<file path="src/rtl/ysyx_25030093_lsu.sv">
// ysyx_25030093_lsu: multi-cycle load/store unit between execute and write-back.
// Accepts one access at a time, issues it on a valid/ready memory bus, steers
// store bytes into lanes, and extracts/extends load data for write-back.
// Optional feature macro: LSU_MISALIGN_CHECK_EN (flags misaligned h/w accesses
// with out_err and completes them without touching memory).
//
// Handshake rule for every valid/ready pair (in_*, mem_req_*, mem_resp_*, out_*):
// a transfer happens on a rising edge where valid and ready are both high; a
// producer keeps valid and its payload stable until that edge.
module ysyx_25030093_lsu (
  input  logic        clk,
  input  logic        rst_n,
  input  logic        in_valid,
  output logic        in_ready,
  input  logic        in_wen,
  input  logic [2:0]  in_funct3,
  input  logic [31:0] in_addr,
  input  logic [31:0] in_wdata,
  output logic        mem_req_valid,
  input  logic        mem_req_ready,
  output logic        mem_wen,
  output logic [31:0] mem_addr,
  output logic [31:0] mem_wdata,
  output logic [3:0]  mem_wmask,
  input  logic        mem_resp_valid,
  output logic        mem_resp_ready,
  input  logic [31:0] mem_rdata,
  output logic        out_valid,
  input  logic        out_ready,
  output logic [31:0] out_rdata,
  output logic        out_err,
  output logic [1:0]  dbg_state
);

  typedef enum logic [1:0] {IDLE = 2'd0, REQ = 2'd1, RESP = 2'd2, DONE = 2'd3} state_t;

  state_t      state_q, state_d;
  logic        wen_q;
  logic [2:0]  f3_q;
  logic [31:0] addr_q;
  logic [31:0] wdata_q;
  logic [31:0] rdata_q;
  logic        accept;
  logic        misalign;
  logic [31:0] st_wdata;
  logic [3:0]  st_mask;
  logic [7:0]  lane_b;
  logic [15:0] lane_h;
  logic [31:0] ld_data;

  assign accept    = in_valid && in_ready;
  assign dbg_state = state_q;

`ifdef LSU_MISALIGN_CHECK_EN
  logic err_q;
  // Halfword needs addr[0]=0; any word-class code (funct3[1]=1) needs addr[1:0]=0.
  assign misalign = ((in_funct3[1:0] == 2'b01) && in_addr[0]) ||
                    (in_funct3[1] && (in_addr[1:0] != 2'b00));
`else
  assign misalign = 1'b0;
`endif

  // Store lane replication and byte strobes from the latched access.
  always_comb begin
    st_wdata = wdata_q;
    st_mask  = 4'b1111;
    case (f3_q[1:0])
      2'b00: begin
        st_wdata = {4{wdata_q[7:0]}};
        st_mask  = 4'b0001 << addr_q[1:0];
      end
      2'b01: begin
        st_wdata = {2{wdata_q[15:0]}};
        st_mask  = 4'b0011 << {addr_q[1], 1'b0};
      end
      default: begin
        st_wdata = wdata_q;
        st_mask  = 4'b1111;
      end
    endcase
  end

  // Load lane extraction with sign (b/h) or zero (bu/hu) extension.
  always_comb begin
    lane_b  = 8'h00;
    lane_h  = addr_q[1] ? mem_rdata[31:16] : mem_rdata[15:0];
    ld_data = mem_rdata;
    case (addr_q[1:0])
      2'b00:   lane_b = mem_rdata[7:0];
      2'b01:   lane_b = mem_rdata[15:8];
      2'b10:   lane_b = mem_rdata[23:16];
      default: lane_b = mem_rdata[31:24];
    endcase
    case (f3_q[1:0])
      2'b00:   ld_data = f3_q[2] ? {24'h0, lane_b} : {{24{lane_b[7]}}, lane_b};
      2'b01:   ld_data = f3_q[2] ? {16'h0, lane_h} : {{16{lane_h[15]}}, lane_h};
      default: ld_data = mem_rdata;
    endcase
  end

  // Next-state and bus outputs; memory fields are driven only while requesting.
  always_comb begin
    state_d        = state_q;
    in_ready       = 1'b0;
    mem_req_valid  = 1'b0;
    mem_wen        = 1'b0;
    mem_addr       = 32'h0;
    mem_wdata      = 32'h0;
    mem_wmask      = 4'h0;
    mem_resp_ready = 1'b0;
    out_valid      = 1'b0;
    out_rdata      = 32'h0;
    case (state_q)
      IDLE: begin
        in_ready = rst_n;
        if (in_valid && rst_n) state_d = misalign ? DONE : REQ;
      end
      REQ: begin
        mem_req_valid = 1'b1;
        mem_wen       = wen_q;
        mem_addr      = {addr_q[31:2], 2'b00};
        mem_wdata     = wen_q ? st_wdata : 32'h0;
        mem_wmask     = wen_q ? st_mask : 4'h0;
        if (mem_req_ready) state_d = RESP;
      end
      RESP: begin
        mem_resp_ready = 1'b1;
        if (mem_resp_valid) state_d = DONE;
      end
      default: begin
        out_valid = 1'b1;
        out_rdata = rdata_q;
        if (out_ready) state_d = IDLE;
      end
    endcase
  end

`ifdef LSU_MISALIGN_CHECK_EN
  assign out_err = (state_q == DONE) && err_q;
`else
  assign out_err = 1'b0;
`endif

  // State register and latched access/result; reset abandons any outstanding access.
  always_ff @(posedge clk) begin
    if (!rst_n) begin
      state_q <= IDLE;
      wen_q   <= 1'b0;
      f3_q    <= 3'b000;
      addr_q  <= 32'h0;
      wdata_q <= 32'h0;
      rdata_q <= 32'h0;
`ifdef LSU_MISALIGN_CHECK_EN
      err_q   <= 1'b0;
`endif
    end else begin
      state_q <= state_d;
      if (accept) begin
        wen_q   <= in_wen;
        f3_q    <= in_funct3;
        addr_q  <= in_addr;
        wdata_q <= in_wdata;
        rdata_q <= 32'h0;
`ifdef LSU_MISALIGN_CHECK_EN
        err_q   <= misalign;
`endif
      end
      if ((state_q == RESP) && mem_resp_valid) rdata_q <= wen_q ? 32'h0 : ld_data;
    end
  end

endmodule

</file>
<file path="config.mk">
export PLATFORM = asap7
export DESIGN_NAME = ysyx_25030093_lsu
export DESIGN_NICKNAME = d
export VERILOG_FILES = /design/src/rtl/ysyx_25030093_lsu.sv
export SDC_FILE = /design/constraint.sdc
export NUM_CORES = 1
export LEC_CHECK = 0
export ABC_AREA = 0
export BUFFER_PORTS_ARGS = -buffer_cell BUFx2_ASAP7_75t_R
export CORE_MARGIN = 3
export CORE_UTILIZATION = 30
export CORNER = TC
export CTS_CLUSTER_SIZE = 24
export DETAILED_ROUTE_END_ITERATION = 7
export GPL_TIMING_DRIVEN = 0
export HOLD_SLACK_MARGIN = 6.0
export PLACE_DENSITY = 0.56
export SETUP_SLACK_MARGIN = 15.0
export SLEW_MARGIN = 40
export SYNTH_ARGS = -nofsm -noshare
export SYNTH_HDL_FRONTEND = slang
export SYNTH_SLANG_ARGS = --single-unit
export TNS_END_PERCENT = 10
</file>
<file path="constraint.sdc">
# times in ps, capacitances in fF
create_clock -name clk -period 730 [get_ports clk]
set_input_delay 36.5 -clock clk [delete_from_list [all_inputs] [get_ports clk]]
set_output_delay 36.5 -clock clk [all_outputs]
set_load 3 [all_outputs]
</file>
==> results.sh, run 1 <==
export IMPL_status="finished, final reports clean"
export IMPL_cp_end_kind="output port"
export IMPL_grt_overflow=0
export IMPL_hold_start="in_wdata[9]"
export IMPL_ys_ff_latch=102
export IMPL_routabilityCongestion=0.5298
export IMPL_fp_row_count=59
export IMPL_power_leakage_nw=105.6
export IMPL_power_w=0.0003928
export IMPL_clk_pin_slew_worst_paths_ps=34
export IMPL_wl_m2_um=1065
export IMPL_p_sw_w=0.0001234
export IMPL_grt_use_total_pct=6.848
export IMPL_tightest_slew_ps=80.32
export IMPL_layout_common_cells="431 x BUFx2, 109 x AND3x1, 102 x DFFHQNx1"
export IMPL_vias=7541
export IMPL_ys_top_cells_by_area="DFFHQNx1 38%, AND3x1 12%, AO21x1 9.1%"
export IMPL_final_common_cell="BUFx2"
export IMPL_whs_ps=16.44
export IMPL_antenna_left=0
export IMPL_reg2reg_to="rdata_q[21]"
export IMPL_cts_htree_levels=3
export IMPL_post_cts_resized=0
export IMPL_hold_path_class="primary input to flop"
export IMPL_regToRegSetupSlack_ps=440
export IMPL_max_slew_margin_pct=74.90
export IMPL_vdd_drop_max_v=0.001048
export IMPL_final_util_pct=43.33
export IMPL_synth_cell_types=30
export IMPL_place_hpwl_um=2322
export IMPL_drt_pass1_iter_count=5
export IMPL_wirelength_um=2896
export IMPL_area_growth_syn_to_layout_pct=41.55
export IMPL_vias_per_cell=6.423
export IMPL_cts_setup_buffers=0
export IMPL_setup_worst_path_class="flop to output port"
export IMPL_fin_setup_tns_ps=0
export IMPL_p_comb_share_pct=27.8
export IMPL_io_buffer_count=209
export IMPL_skew_ps=4.567
export IMPL_cts_sinks=102
export IMPL_reg2reg_from="f3_q[1]"
export IMPL_die_x_um=22.23
export IMPL_diodes=0
export IMPL_whs_endpoint="wdata_q[9]"
export IMPL_worstPathRequired_ps=694
export IMPL_report_final_hold_viol_count=0
export IMPL_die_area_um2=494.0
export IMPL_die_h_um=22.23
export IMPL_p_seq_share_pct=47.5
export IMPL_rsz0062_at_grt="false"
export IMPL_nets=1157
export IMPL_wl_m3_um=1256
export IMPL_grt_pass1_wl_um=4141
export IMPL_syn_area_per_cell_um2=0.1197
export IMPL_fmax_mhz=2602
export IMPL_clock_latency_ps=69
export IMPL_setup_viol=0
export IMPL_ios=214
export IMPL_synth_seq_area_share_pct=37.65
export IMPL_drtIter0Drc=184
export IMPL_synthCells=660
export IMPL_root_buffer="BUFx4"
export IMPL_internal_power_w=0.0002693
export IMPL_powerDensity_mw_per_mm2=3513
export IMPL_switching_share_pct=31.42
export IMPL_start_util_pct=30.61
export IMPL_cts_buffers=9
export IMPL_p_clk_share_pct=24.7
export IMPL_synth_top_area_share_pct=37.65
export IMPL_synth_warnings=1
export IMPL_crit_path_start="dbg_state[1]"
export IMPL_period_share_pct=52.65
export IMPL_post_drt_wl_per_cell_um=2.467
export IMPL_worstPathMaxFanout=10
export IMPL_slew_viol_final=0
export IMPL_r2r_cells=7
export IMPL_yosysTopAreaCell="DFFHQNx1"
export IMPL_whs_path_depth=4
export IMPL_core_area_um2=258.1
export IMPL_grt_max_degree=18
export IMPL_syn_cell_area_um2=78.99
export IMPL_cts_tree="built"
export IMPL_wl_m4_um=360
export IMPL_grt_pass1_vias=7034
export IMPL_clockBufferDepth=2
export IMPL_arrival_ps=348
export IMPL_maxCapViolCount=0
export IMPL_layout_drive_gt1_share_pct=52.18
export IMPL_post_route_drc_count=0
export IMPL_critPathLaunchType="flop"
export IMPL_final_min_clock_period_ps=384.3
==> layout make-up <==
type,count,area (um2)
buffer,60,4.826
multi-input combinational,416,40.79
inverter,81,3.587
timing repair buffer,378,27.56
tap,118,3.441
fill,1445,146.3
clock inverter,5,0.4957
tie,3,0.1312
sequential,102,29.74
clock buffer,11,1.239
==> metal layers <==
metal  vias up  global-route usage (%)  part of all wire, %
M7           -                       0                    0
M5           0                   2.982                  7.4
M1        3020                       -                    -
M6           0                       0                    0
M4         147                   3.841                   12
M3         428                   12.63                   43
M2        3946                   14.22                   37
==> Yosys cell counts (all sizes together) <==
cell type	instances
OAI21	1
OR3	2
AOI21	2
OA21	31
TIELO	1
OAI22	16
AND3	109
INV	81
AND2	23
NOR2	58
AO21	82
AO221	8
AO32	9
DFFHQN	102
AO22	7
OA31	1
NAND2	21
BUF	60
OR2	9
OA211	27
AND4	2
AOI211	8
==> worst max-delay path, cell delays in order (launching register included) <==
cell      delay [ps]
DFFHQNx1          58
BUFx6f            25
INVx3             14
OR3x1             30
BUFx3             31
INVx2             26
BUFx2             36
AND3x1            30
BUFx2             25
==> cell families after synthesis <==
kind of cell | Yosys count | synth area share (%)
simple gates | 224 | 25.16
compound gates | 192 | 26.49
flops | 102 | 37.65
other cells | 1 | 0.05537
buf+inv | 141 | 10.65
==> state kept, by name (all words and copies together), names as in the netlist <==
| signal | count |
|---|---|
| addr_q | 32 |
| rdata_q | 32 |
| wdata_q | 32 |
| f3_q | 3 |
| dbg_state | 2 |
| wen_q | 1 |
==> worst max path at each step <==
stage,endpoint,slack (ps),cells past startpoint
finish,mem_wmask[1],346,8
global route,mem_wmask[1],326,8
CTS,mem_wmask[1],340,8
detailed placement,mem_wmask[1],420,8
global placement,mem_wmask[1],420,8
floorplan,mem_wmask[0],458,7
==> stage by stage <==
step | instances | setup slack [ps] | cell area (um2)
2_1_floorplan | 662 | 458.5 | 79.08
3_3_place_gp | 989 | 420.4 | 97.76
3_5_place_dp | 989 | 420.2 | 97.76
4_1_cts | 1173 | 340.1 | 111.7
5_1_grt | 1174 | 326.3 | 111.8
6_report | 1174 | 345.7 | 111.8
==> power by group through the flow <==
stage / Sequential (W) / Clock [W] / Combinational, W
floorplan: 0.000193 / 0 / 0.0000697
global placement: 0.000194 / 0 / 0.0000939
detailed placement: 0.000194 / 0 / 0.0000941
CTS: 0.000187 / 0.0000989 / 0.000110
global route: 0.000187 / 0.000103 / 0.000115
finish: 0.000186 / 0.0000970 / 0.000109
==> what timing repair did <==
action	CTS	global route
endpoints found under the hold margin	85	1
setup endpoints to repair	0	0
hold buffers	168	1
Note: power is estimated with default switching activity, not from simulation.
==> inputs of run 2 (changes only) <==
--- a/config.mk
+++ b/config.mk
@@ -5,7 +5,7 @@
 export SDC_FILE = /design/constraint.sdc
 export NUM_CORES = 1
 export LEC_CHECK = 0
-export ABC_AREA = 0
+export ABC_AREA = 1
 export BUFFER_PORTS_ARGS = -buffer_cell BUFx2_ASAP7_75t_R
 export CORE_MARGIN = 3
 export CORE_UTILIZATION = 30
@@ -14,7 +14,7 @@
 export DETAILED_ROUTE_END_ITERATION = 7
 export GPL_TIMING_DRIVEN = 0
 export HOLD_SLACK_MARGIN = 6.0
-export PLACE_DENSITY = 0.56
+export PLACE_DENSITY = 0.58
 export SETUP_SLACK_MARGIN = 15.0
 export SLEW_MARGIN = 40
 export SYNTH_ARGS = -nofsm -noshare
==> constraint.sdc (replaced) <==
# times in ps, capacitances in fF
create_clock -name clk -period 350 [get_ports clk]
set_input_delay 17.5 -clock clk [delete_from_list [all_inputs] [get_ports clk]]
set_output_delay 17.5 -clock clk [all_outputs]
set_load 3 [all_outputs]
==> results.sh, run 2 <==
export IMPL_wl_m4_um=547
export IMPL_synthArstFlopShare_pct=0
export IMPL_vias_per_cell=6.080
export IMPL_yosysTopAreaCell="DFFHQNx1"
export IMPL_die_area_um2=517.7
export IMPL_r2r_cells=8
export IMPL_hold_start="mem_rdata[28]"
export IMPL_post_drt_wl_per_cell_um=2.331
export IMPL_slowest_delay_ps=54
export IMPL_crit_path_start="wen_q"
export IMPL_worstPathMaxFanout=10
export IMPL_reg2reg_from="dbg_state[1]"
export IMPL_tightest_slew_ps=99.77
export IMPL_critPathLaunchType="flop"
export IMPL_routabilityCongestion=0.5501
export IMPL_fmax_mhz=3048
export IMPL_clock_latency_ps=70
export IMPL_slew_viol_final=0
export IMPL_fin_setup_tns_ps=0
export IMPL_crit_family="buffers and inverters"
export IMPL_grt_use_total_pct=6.846
export IMPL_syn_cell_area_um2=84.21
export IMPL_setup_worst_path_class="flop to output port"
export IMPL_core_area_um2=274.8
export IMPL_cp_end_kind="output port"
export IMPL_ys_flop_type="DFFHQNx1"
export IMPL_die_h_um=22.75
export IMPL_start_util_pct=30.64
export IMPL_wl_m2_um=1035
export IMPL_synth_warnings=1
export IMPL_clk_pin_slew_worst_paths_ps=34
export IMPL_drt_pass1_iter_count=4
export IMPL_antenna_left=0
export IMPL_place_hpwl_um=2386
export IMPL_regToRegSetupSlack_ps=49
export IMPL_root_buffer="BUFx4"
export IMPL_max_slew_margin_pct=68.82
export IMPL_reg2reg_to="addr_q[9]"
export IMPL_synth_seq_area_share_pct=35.32
export IMPL_synth_cell_types=29
export IMPL_maxCapViolCount=0
export IMPL_crit_slowest_cell="DFFHQNx1"
export IMPL_ios=214
export IMPL_report_final_hold_viol_count=0
export IMPL_grt_pass1_vias=7372
export IMPL_path_cells="INVx1 -> BUFx2 -> AND3x4 -> BUFx2 -> OA21x2 -> BUFx2"
export IMPL_grt_pass1_wl_um=4297
export IMPL_hold_path_class="primary input to flop"
export IMPL_final_min_clock_period_ps=328.0
export IMPL_crit_end="mem_wdata[30]"
export IMPL_cts_tree="built"
export IMPL_syn_area_per_cell_um2=0.1215
export IMPL_die_x_um=22.75
export IMPL_status="finished, final reports clean"
export IMPL_grt_max_degree=22
export IMPL_period_share_pct=93.73
export IMPL_worst_slack_ps=21.96
export IMPL_worstPathRequired_ps=333
export IMPL_wl_m3_um=1361
export IMPL_yosysMostFrequentCell="DFFHQNx1"
export IMPL_drtIter0Drc=123
export IMPL_layout_drive_gt1_share_pct=59.57
export IMPL_crit_top_cell="BUFx2"
export IMPL_synthCells=693
export IMPL_dp_slack_ps=63.06
export IMPL_ys_ff_latch=102
export IMPL_final_common_cell="BUFx2"
export IMPL_cp_num_cells=6
export IMPL_worst_path_buf_inv=4
export IMPL_ys_top_cells_by_area="DFFHQNx1 35%, NAND2x1 10%, OA211x2 7.9%"
export IMPL_fillerInstances=1489
export IMPL_vias=8019
export IMPL_area_growth_syn_to_layout_pct=50.19
export IMPL_grt_overflow=0
export IMPL_arrival_ps=311
export IMPL_io_buffer_count=209
export IMPL_power_leakage_nw=123.0
export IMPL_clockBufferDepth=2
export IMPL_vdd_drop_max_v=0.003564
export IMPL_setup_viol=0
export IMPL_synth_top_area_share_pct=35.32
export IMPL_cts_htree_levels=3
export IMPL_fp_row_count=61
export IMPL_skew_ps=4.698
export IMPL_cts_sinks=102
export IMPL_post_route_drc_count=0
export IMPL_top_layer_used="M5"
export IMPL_powerDensity_mw_per_mm2=10050
export IMPL_layout_common_cells="513 x BUFx2, 98 x DFFHQNx1, 96 x NAND2x1"
export IMPL_nets=1298
export IMPL_diodes=0
export IMPL_synthTopCellsByCount="102 x DFFHQNx1, 96 x NAND2x1, 70 x NOR2x1, 64 x INVx1, 62 x AND2x2"
export IMPL_cts_buffers=9
export IMPL_wirelength_um=3074
export IMPL_rsz0062_at_grt="true"
export IMPL_largestRegisters="addr_q: 32 flops, rdata_q: 32 flops, wdata_q: 32 flops"
## run 2: cell count changes after synthesis, moves of 30 or more
| cell | change |
|---|---|
| NAND2x1 | +77 |
| AOI21x1 | +36 |
| AO21x1 | -48 |
| AND3x1 | -85 |
| AND2x2 | +40 |
| OAI21x1 | +32 |
| OA211x2 | +30 |
## run 2: how the worst min path moves through the flow
stage	cells past startpoint	endpoint	slack [ps]
CTS	4	rdata_q[19]	-16
floorplan	1	addr_q[0]	26
global route	5	rdata_q[28]	6
global placement	2	wdata_q[1]	43
detailed placement	2	wen_q	43
finish	5	rdata_q[28]	9
## run 2: kinds of logic after synthesis
logic type	after synthesis	synth area share, %
AOI/OAI and AO/OA	205	27.41
buffers and inverters	122	9.245
DFF	102	35.32
other	1	0.05194
and+or+nand+nor	263	27.98
## run 2: layout make-up
cell class | instances | area, um2 | area share (%)
tie | 3 | 0.1312 | 0.1037
multi-input combinational | 468 | 46.82 | 37.01
tap | 122 | 3.558 | 2.813
clock buffer | 9 | 0.9185 | 0.7262
clock inverter | 7 | 1.677 | 1.326
inverter | 69 | 3.178 | 2.513
sequential | 102 | 29.80 | 23.56
timing repair buffer | 487 | 35.62 | 28.16
buffer | 52 | 4.782 | 3.781
## run 2: stage by stage
stage / power (W) / cells / area (um2) / hold slack [ps] / util (%)
after floorplan: 0.0008721 / 695 / 84.30 / 25.70 / -
after global placement: 0.0009664 / 1026 / 103.1 / 42.77 / 37.51
after detailed placement: 0.0009670 / 1026 / 103.1 / 43.15 / 37.51
after CTS: 0.001249 / 1254 / 121.4 / -15.66 / 44.17
after global routing: 0.001315 / 1319 / 126.5 / 6.023 / 46.02
final: 0.001271 / 1319 / 126.5 / 9.096 / 46.02
## run 2: what timing repair did
action,4_1_cts,5_1_grt
gates cloned,0,0
endpoints found under the hold margin,102,32
hold buffers,211,63
setup endpoints to repair,58,56
setup buffers,1,3
resized for setup,9,10
## run 2: tightest hold or removal path, stage by stage
cell     delay [ps]
BUFx2            15
BUFx2            20
AND2x2           21
OAI21x1          13
AOI21x1           8
## run 2: report_power, final
group / internal, W / switching, W / total [W]
Combinational: 0.000260 / 0.000313 / 0.000574
Sequential: 0.000435 / 0.0000418 / 0.000477
Clock: 0.0000662 / 0.000155 / 0.000221
Total: 0.000762 / 0.000509 / 0.00127
## run 2: per-layer routing
layer  track usage (%)  vias to the layer above
M1                   -                     3267
M2               13.12                     4196
M3               12.76                      459
M4               5.909                       97
M5               1.935                        0
M6                   0                        0
M7                   0                        -
==> inputs of run 3 (changes only) <==
--- a/config.mk
+++ b/config.mk
@@ -5,7 +5,7 @@
 export SDC_FILE = /design/constraint.sdc
 export NUM_CORES = 1
 export LEC_CHECK = 0
-export ABC_AREA = 1
+export ABC_AREA = 0
 export BUFFER_PORTS_ARGS = -buffer_cell BUFx2_ASAP7_75t_R
 export CORE_MARGIN = 3
 export CORE_UTILIZATION = 30
==> results.sh, run 3 (same netlist as run 1, synthesis figures left out) <==
export IMPL_vias_per_cell=6.240
export IMPL_clk_pin_slew_worst_paths_ps=33
export IMPL_stdcell_area_um2=120.5
export IMPL_worstPathMaxFanout=10
export IMPL_rsz0062_at_grt="true"
export IMPL_wirelength_um=3001
export IMPL_grt_use_total_pct=6.966
export IMPL_vias=8024
export IMPL_status="finished, final reports clean"
export IMPL_cts_buffers=9
export IMPL_cts_htree_levels=3
export IMPL_p_comb_share_pct=30.9
export IMPL_hold_path_class="primary input to flop"
export IMPL_grt_pass1_vias=7287
export IMPL_power_leakage_nw=117.8
export IMPL_ios=214
export IMPL_grt_overflow=0
export IMPL_maxCapViolCount=0
export IMPL_arrival_ps=306
export IMPL_slew_viol_final=0
export IMPL_die_area_um2=494.0
export IMPL_p_clk_share_pct=23.0
export IMPL_drt_pass1_iter_count=4
export IMPL_fp_row_count=59
export IMPL_die_h_um=22.23
export IMPL_area_growth_syn_to_layout_pct=52.55
export IMPL_critPathLaunchType="flop"
export IMPL_post_drt_wl_per_cell_um=2.334
export IMPL_report_final_hold_viol_count=0
export IMPL_core_area_um2=258.1
export IMPL_nets=1269
export IMPL_root_buffer="BUFx4"
export IMPL_max_slew_margin_pct=73.59
export IMPL_power_w=0.0008424
export IMPL_cts_tree="built"
export IMPL_post_route_drc_count=0
export IMPL_powerDensity_mw_per_mm2=6991
export IMPL_die_x_um=22.23
export IMPL_p_seq_share_pct=46.1
export IMPL_largestRegisters="addr_q: 32 flops, rdata_q: 32 flops, wdata_q: 32 flops"
export IMPL_regToRegSetupSlack_ps=48
export IMPL_antenna_left=0
export IMPL_fin_setup_tns_ps=0
export IMPL_layout_drive_gt1_share_pct=56.76
export IMPL_clockBufferDepth=2
export IMPL_layout_common_cells="528 x BUFx2, 109 x AND3x1, 102 x DFFHQNx1"
export IMPL_vdd_drop_max_v=0.002125
export IMPL_final_min_clock_period_ps=323.3
export IMPL_tightest_slew_ps=84.51
export IMPL_start_util_pct=30.61
export IMPL_setup_viol=0
export IMPL_switching_share_pct=32.04
export IMPL_period_share_pct=92.37
export IMPL_worstPathRequired_ps=333
export IMPL_internal_power_w=0.0005724
export IMPL_p_sw_w=0.0002699
export IMPL_drtIter0Drc=252
export IMPL_setup_worst_path_class="flop to output port"
export IMPL_skew_ps=4.644
export IMPL_grt_max_degree=19
export IMPL_io_buffer_count=209
export IMPL_clock_latency_ps=68
export IMPL_diodes=0
export IMPL_cts_sinks=102
export IMPL_place_hpwl_um=2305
export IMPL_cp_end_kind="output port"
export IMPL_placed_area_um2=97.76
export IMPL_routabilityCongestion=0.5332
export IMPL_grt_pass1_wl_um=4196
export IMPL_fmax_mhz=3093
export IMPL_final_common_cell="BUFx2"
run 3: worst paths after layout:
check / from / endpoint / cells past startpoint
hold reg to reg: rdata_q[26] / rdata_q[26] / 1
setup / recovery: dbg_state[1] / mem_wdata[17] / 8
hold / removal: rst_n / rdata_q[13] / 3
setup reg to reg: f3_q[1] / rdata_q[20] / 9
run 3: final cells by class:
cell class                 instances  area, um2
tap                              118      3.441
fill                            1463      137.6
clock buffer                       9     0.9185
clock inverter                     7     0.9040
sequential                       102      29.74
multi-input combinational        416      40.79
timing repair buffer             490      35.82
inverter                          81      3.630
buffer                            60      5.118
tie                                3     0.1312
run 3: power groups by stage:
stage / combinational, W / sequential [W] / clock (W)
after floorplan: 0.000145 / 0.000402 / 0
after global placement: 0.000196 / 0.000404 / 0
after detailed placement: 0.000196 / 0.000404 / 0
after CTS: 0.000244 / 0.000389 / 0.000197
after global routing: 0.000273 / 0.000390 / 0.000208
final: 0.000260 / 0.000389 / 0.000193
run 3: through the flow:
| step | utilization [%] | cells | hold slack (ps) | setup WS [ps] |
|---|---|---|---|---|
| finish | 46.69 | 1286 | 9.945 | 26.72 |
| global route | 46.69 | 1286 | 7.803 | 13.22 |
| CTS | 44.52 | 1211 | -36.15 | 8.170 |
| detailed placement | 37.88 | 989 | 42.57 | 57.86 |
| global placement | 37.88 | 989 | 42.42 | 59.07 |
| floorplan | - | 662 | 24.28 | 85.32 |
run 3: worst max-delay path, stage by stage (launching register included):
cell and delay [ps]:
DFFHQNx1 58, BUFx6f 23, INVx3 12, OR3x1 32
BUFx6f 21, INVx5 12, BUFx4f 24, OA211x2 28
BUFx2 24
run 3: repair_timing:
item | in CTS | in global routing
pin swaps | 0 | 1
resized for setup | 14 | 4
setup buffers | 2 | 5
hold buffers | 204 | 70
endpoints found under the setup margin | 36 | 37
hold endpoints to repair | 102 | 34
run 3: layer usage:
| metal | routed length [um] | track usage [%] | up-vias |
|---|---|---|---|
| M1 | - | - | 3244 |
| M2 | 1078 | 14.07 | 4147 |
| M3 | 1296 | 12.60 | 489 |
| M4 | 377 | 3.865 | 144 |
| M5 | 248 | 3.847 | 0 |
| M6 | 0 | 0 | 0 |
| M7 | 0 | 0 | - |
